===== config.mk =====
export PLATFORM = asap7
export DESIGN_NAME = write_back_phase
export DESIGN_NICKNAME = d
export VERILOG_FILES = /design/src/rtl/write_back_phase.sv
export SDC_FILE = /design/constraint.sdc
export NUM_CORES = 2
export LEC_CHECK = 0
export BUFFER_PORTS_ARGS = -buffer_cell BUFx2_ASAP7_75t_R
export CORE_MARGIN = 1
export CORE_UTILIZATION = 45
export CORNER = BC
export CTS_CLUSTER_SIZE = 14
export DETAILED_ROUTE_END_ITERATION = 12
export SLEW_MARGIN = 20
export SYNTH_ARGS = -nofsm -noshare
export SYNTH_HDL_FRONTEND = slang
export SYNTH_SLANG_ARGS = --single-unit

===== constraint.sdc =====
# times in ps, capacitances in fF
create_clock -name clk -period 460 [get_ports clk]
set_input_delay 92 -clock clk [delete_from_list [all_inputs] [get_ports clk]]
set_output_delay 92 -clock clk [all_outputs]
set_load 0.5 [all_outputs]

===== src/rtl/write_back_phase.sv =====
// rtl/write_back_phase.sv - write-back stage: register file, load tracking, bypass, load-use stall
module write_back_phase #(
    parameter int REG_N        = 17,
    parameter int REG_W        = 64,
    parameter int EFL_ADDR     = 16,
    parameter int RCX_ADDR     = 1,
    parameter int LOAD_LATENCY = 1
) (
    input  logic             clk,
    input  logic             rstn,
    input  logic             wb_valid,
    input  logic             wb_is_load,
    input  logic [4:0]       wb_dst,
    input  logic [1:0]       wb_bmd,
    input  logic [REG_W-1:0] wb_data,
    input  logic [2:0]       wb_ld_offset,
    input  logic [REG_W-1:0] ld_data,
    input  logic             eflags_update,
    input  logic [REG_W-1:0] eflags_in,
    input  logic             rd_en_s,
    input  logic [4:0]       rd_addr_s,
    input  logic             rd_en_t,
    input  logic [4:0]       rd_addr_t,
    output logic [REG_W-1:0] rd_data_s,
    output logic [REG_W-1:0] rd_data_t,
    output logic [REG_W-1:0] efl_out,
    output logic [REG_W-1:0] rcx_out,
    output logic             stall
);

    localparam int LR = LOAD_LATENCY - 1;

    logic [REG_W-1:0] regs [REG_N];

    logic             q_vld [LOAD_LATENCY];
    logic [4:0]       q_dst [LOAD_LATENCY];
    logic [1:0]       q_bmd [LOAD_LATENCY];
    logic [2:0]       q_off [LOAD_LATENCY];

    logic             alu_we;
    logic             ld_we;
    logic [4:0]       ld_dst;
    logic [REG_W-1:0] alu_old;
    logic [REG_W-1:0] ld_old;
    logic [REG_W-1:0] alu_val;
    logic [REG_W-1:0] ld_val;
    logic [REG_W-1:0] ld_aligned;
    logic             stall_v;

    function automatic logic in_range(input logic [4:0] a);
        return int'(a) < REG_N;
    endfunction

    function automatic logic [REG_W-1:0] merge(input logic [REG_W-1:0] old_v,
                                               input logic [REG_W-1:0] v,
                                               input logic [1:0]       bmd);
        case (bmd)
            2'd0:    return {old_v[REG_W-1:8], v[7:0]};
            2'd1:    return {{(REG_W-32){1'b0}}, v[31:0]};
            default: return v;
        endcase
    endfunction

    // Youngest writer wins: ALU commit, then returning load, then EFLAGS update.
    function automatic logic [REG_W-1:0] src_read(input logic en, input logic [4:0] a);
        if (!en)                                               return '0;
        if (alu_we && a == wb_dst)                             return alu_val;
        if (ld_we && a == ld_dst)                              return ld_val;
        if (rstn && eflags_update && int'(a) == EFL_ADDR)      return eflags_in;
        if (in_range(a))                                       return regs[a];
        return '0;
    endfunction

    assign ld_dst     = q_dst[LR];
    assign alu_we     = rstn & wb_valid & ~wb_is_load & in_range(wb_dst);
    assign ld_we      = rstn & q_vld[LR] & in_range(ld_dst);
    assign alu_old    = in_range(wb_dst) ? regs[wb_dst] : '0;
    assign ld_old     = in_range(ld_dst) ? regs[ld_dst] : '0;
    assign ld_aligned = ld_data >> {q_off[LR], 3'b000};
    assign alu_val    = merge(alu_old, wb_data, wb_bmd);
    assign ld_val     = merge(ld_old, ld_aligned, q_bmd[LR]);

    always_comb begin
        rd_data_s = src_read(rd_en_s, rd_addr_s);
        rd_data_t = src_read(rd_en_t, rd_addr_t);
    end

    // The returning entry is bypassed, so only younger in-flight loads stall.
    always_comb begin
        stall_v = 1'b0;
        if (wb_valid && wb_is_load && in_range(wb_dst)) begin
            if (rd_en_s && rd_addr_s == wb_dst) stall_v = 1'b1;
            if (rd_en_t && rd_addr_t == wb_dst) stall_v = 1'b1;
        end
        for (int i = 0; i < LOAD_LATENCY - 1; i++) begin
            if (q_vld[i] && in_range(q_dst[i])) begin
                if (rd_en_s && rd_addr_s == q_dst[i]) stall_v = 1'b1;
                if (rd_en_t && rd_addr_t == q_dst[i]) stall_v = 1'b1;
            end
        end
        stall = rstn & stall_v;
    end

    always_ff @(posedge clk) begin
        if (!rstn) begin
            for (int i = 0; i < REG_N; i++) regs[i] <= '0;
        end else begin
            for (int i = 0; i < REG_N; i++) begin
                if (alu_we && int'(wb_dst) == i)              regs[i] <= alu_val;
                else if (ld_we && int'(ld_dst) == i)          regs[i] <= ld_val;
                else if (eflags_update && i == EFL_ADDR)      regs[i] <= eflags_in;
            end
        end
    end

    always_ff @(posedge clk) begin
        if (!rstn) begin
            for (int i = 0; i < LOAD_LATENCY; i++) begin
                q_vld[i] <= 1'b0;
                q_dst[i] <= '0;
                q_bmd[i] <= '0;
                q_off[i] <= '0;
            end
        end else begin
            q_vld[0] <= wb_valid & wb_is_load;
            q_dst[0] <= wb_dst;
            q_bmd[0] <= wb_bmd;
            q_off[0] <= wb_ld_offset;
            for (int i = 1; i < LOAD_LATENCY; i++) begin
                q_vld[i] <= q_vld[i-1];
                q_dst[i] <= q_dst[i-1];
                q_bmd[i] <= q_bmd[i-1];
                q_off[i] <= q_off[i-1];
            end
        end
    end

    assign efl_out = regs[EFL_ADDR];
    assign rcx_out = regs[RCX_ADDR];

endmodule


==> summary.txt <==
Critical path
  – Worst setup SP type: input port
  – FF-to-FF End: regs[16][25]
  – Critical Path AT: 415 ps
  – Critical Path, Cell by Cell: BUFx6f, INVx2, BUFx6f, OA211x2, OR3x1, AO33x2, OR3x1, OA21x2, OA211x2, BUFx2
  – CP Capture Type: output pin
  – Critical Path End: rd_data_s[37]
  – R2R setup slack: 69 ps
  – CP max-delay cell: OA211x2
  – CP peak stage delay: 56 ps
  – Setup crit start: rd_addr_s[1]
  – RR Startpoint: q_dst[0][1]
  – Kind of critical path: in -> out
  – Worst Path Max Fanout: 40
  – Reg2Reg Depth: 12
  – Crit path required time: 368 ps

Final layout
  – Ant diodes: 0
  – Nets: 13000
  – Most frequent cells in the layout: NAND2x1 (1659), OA211x2 (1573), AO21x1 (1384), DFFHQNx1 (1092), INVx1 (1060)
  – Syn-to-layout area delta: 6.91%
  – Layout cell share with drive strength beyond 1: 0.372
  – Commonest non-fill, non-tap cell in the layout: NAND2x1

Worst hold path
  – Hold Path Class: in -> reg

Routing
  – M4 routed WL: 17600 µm
  – WL/cell: 5.52 µm
  – Post-Route WL: 74000 µm
  – M3 Wirelength: 31100 µm
  – Vias post-DR: 155000
  – Initial DRC count: 6198
  – Vias per std cell: 11.6
  – Post-route ant nets: 0
  – M2 WL: 18600 µm
  – Post-route DRC: 0
  – DR pass1 iterations: 6

Timing
  – Minimum clock period: 507 ps
  – Least-Margin Pin Slew: 320 ps
  – Max Slew Vio Count: 0
  – Skew final: 16.0 ps
  – F_max: 1970 MHz
  – Rel. slew slack: 0.0000799
  – Final hold slack: 20.0 ps
  – Period utilisation layout: 1.10
  – Final WS setup: -47.0 ps
  – Final hold violation count: 0
  – Setup violators final: 128
  – RSZ-0062 raised after global routing: true

Power and ir drop
  – Clk network pwr share: 0.401
  – Switching share of power: 0.300
  – Maximum vdd ir drop: 4.58 mV
  – Reg power frac: 0.348
  – Comb pwr share: 0.251
  – Internal power: 7.42 mW
  – Pwr Density: 6920 mW/mm²
  – Leak: 1160 nW
  – Sw power: 3.18 mW
  – Total power: 10.6 mW

Die
  – Row cnt: 208
  – Total core area: 0.00317 mm²
  – Die extent in y: 58.4 µm
  – Initial Util: 0.453
  – Area of the die: 0.00341 mm²
  – I/O pins: 476
  – Die Span X: 58.4 µm

Clock tree
  – TritonCTS clock tree: built
  – CTS Buffer Depth: 4
  – CTS root buffer: BUFx16f
  – Depth of the CTS H-tree: 3
  – Clock net sink count: 1099
  – Clk Latency, worst-skew pair: 105 ps
  – Num CTS Buffers: 93
  – Worst-path clk slew: 16 ps

Synthesis
  – Avg Cell Area, Syn: 0.112 µm²
  – Ys Warns: 16
  – Syn Nets: 13000
  – Instance count of the mapped netlist: 12800
  – Unique masters post-synth: 51
  – Mapped cell area: 0.00143 mm²
  – Post-synthesis sequential area ratio: 0.224
  – Synthesis-stage register bit count: 1099

Outcome
  – Failing checks: setup timing
  – Outcome: finished, violations left

Global routing
  – Vias in the first global route: 122000
  – Grt total ovfl: 0
  – Tot GR Track Use: 0.240
  – First-pass GRT wire length: 93900 µm
  – Largest net degree at the start of global routing: 100

Run
  – Max Cap Viol: 0

Placement
  – Final GP Congestion: 0.689
  – I/O Buffers: 475
  – DP Wirelength: 47700 µm
-- per-layer routing --
layer | up-vias | part of all wire | global-route usage
M7 | - | 0.0023 | 0.00380
M6 | 56 | 0.0088 | 0.00489
M5 | 562 | 0.079 | 0.106
M4 | 4513 | 0.24 | 0.174
M3 | 22600 | 0.42 | 0.438
M2 | 80700 | 0.25 | 0.467
M1 | 46900 | - | -
-- final cells by class --
type	count	area (µm²)
fill	16300	1630
inverter	1075	47.5
tap	626	18.3
sequential	1099	321
timing repair buffer	1492	159
clock buffer	109	41.0
multi-input combinational	9015	945
clock inverter	3	1.11
-- metrics by stage --
stage                     setup TNS [ps]  setup WS, ps  utilization  std cells  instance area [µm²]
after floorplan                        0          61.6            -      12800                 1430
after global placement             -6.33         -5.36        0.459      13100                 1450
after detailed placement           -14.5         -6.97        0.459      13100                 1450
after CTS                          -5192         -49.8        0.478      13300                 1510
after global routing               -4776         -47.0        0.484      13400                 1530
final                              -4445         -47.0        0.484      13400                 1530
-- registers in the layout, summed over array words and instances, names as in the netlist --
| name | cells |
|---|---|
| q_vld | 1 |
| q_dst | 5 |
| regs | 1088 |
| q_bmd | 2 |
| q_off | 3 |
-- worst max-delay path, delay by kind of cell --
| kind | cells | cell delay, ps |
|---|---|---|
| AND/OR/NAND/NOR | 2 | 46 |
| AO/OA/AOI/OAI | 4 | 127 |
| buffers and inverters | 4 | 79 |
-- how the worst min path moves through the flow --
stage | from | to | slack, ps | depth (start not counted)
after floorplan | regs[13][0] | regs[13][0] | 48 | 2
after global placement | regs[9][3] | regs[9][3] | 48 | 2
after detailed placement | regs[9][3] | regs[9][3] | 49 | 2
after CTS | wb_bmd[0] | q_bmd[0][0] | 2 | 2
after global routing | wb_bmd[0] | q_bmd[0][0] | 14 | 2
final | wb_is_load | q_vld[0] | 20 | 3
-- cells by family (layout without fill, tap and decap cells) --
family,count (synthesis),after routing,synth area share
flops,1099,1099,0.224
simple gates,3844,3846,0.237
xor+xnor,20,20,0.00224
buf+inv,2645,2679,0.119
compound gates,5149,5149,0.418
-- power by group through the flow --
stage	sequential, mW	combinational [mW]	clock [mW]
6_report	3.69	2.66	4.26
3_3_place_gp	3.80	2.40	0
2_1_floorplan	3.79	1.83	0
3_5_place_dp	3.80	2.41	0
5_1_grt	3.69	2.65	4.32
4_1_cts	3.69	2.47	4.19
-- repair_timing --
item / in CTS / in global routing
endpoints found under the hold margin: 4 / 0
cloned: 16 / 36
endpoints found under the setup margin: 128 / 128
hold buffers: 5 / 0
setup buffers: 75 / 84
pin swaps: 96 / 82
gates resized for setup: 235 / 196
-- cell usage after synthesis, drive strengths merged --
cell type	number	area (µm²)
NAND2	1672	146
NOR2	470	41.3
AO22	111	14.6
OA221	5	1.17
AOI21	49	5.72
OA21	497	50.7
XNOR2	10	1.60
AO211	13	3.03
AOI22	10	1.46
BUF	1570	124
AO222	281	49.2
AO221	615	89.7
OA211	1573	183
OR3	407	35.6
DFFHQN	1099	320
OA22	54	7.87
AND3	550	48.4
OAI21	109	12.7
NAND3	1	0.160
AOI211	51	8.92
AO33	28	4.08
OR5	16	1.87
NOR3	1	0.160
OR2	50	4.37
AND5	8	1.11
OR4	120	12.2
INV	1075	47.2
AO21	1390	122
AO32	330	38.5
AND2	524	46.1
XOR2	10	1.60
OA33	10	1.46
OA222	10	1.75
AOI221	13	2.65
AND4	25	2.57
No activity file was read; power rests on OpenSTA's default activity.
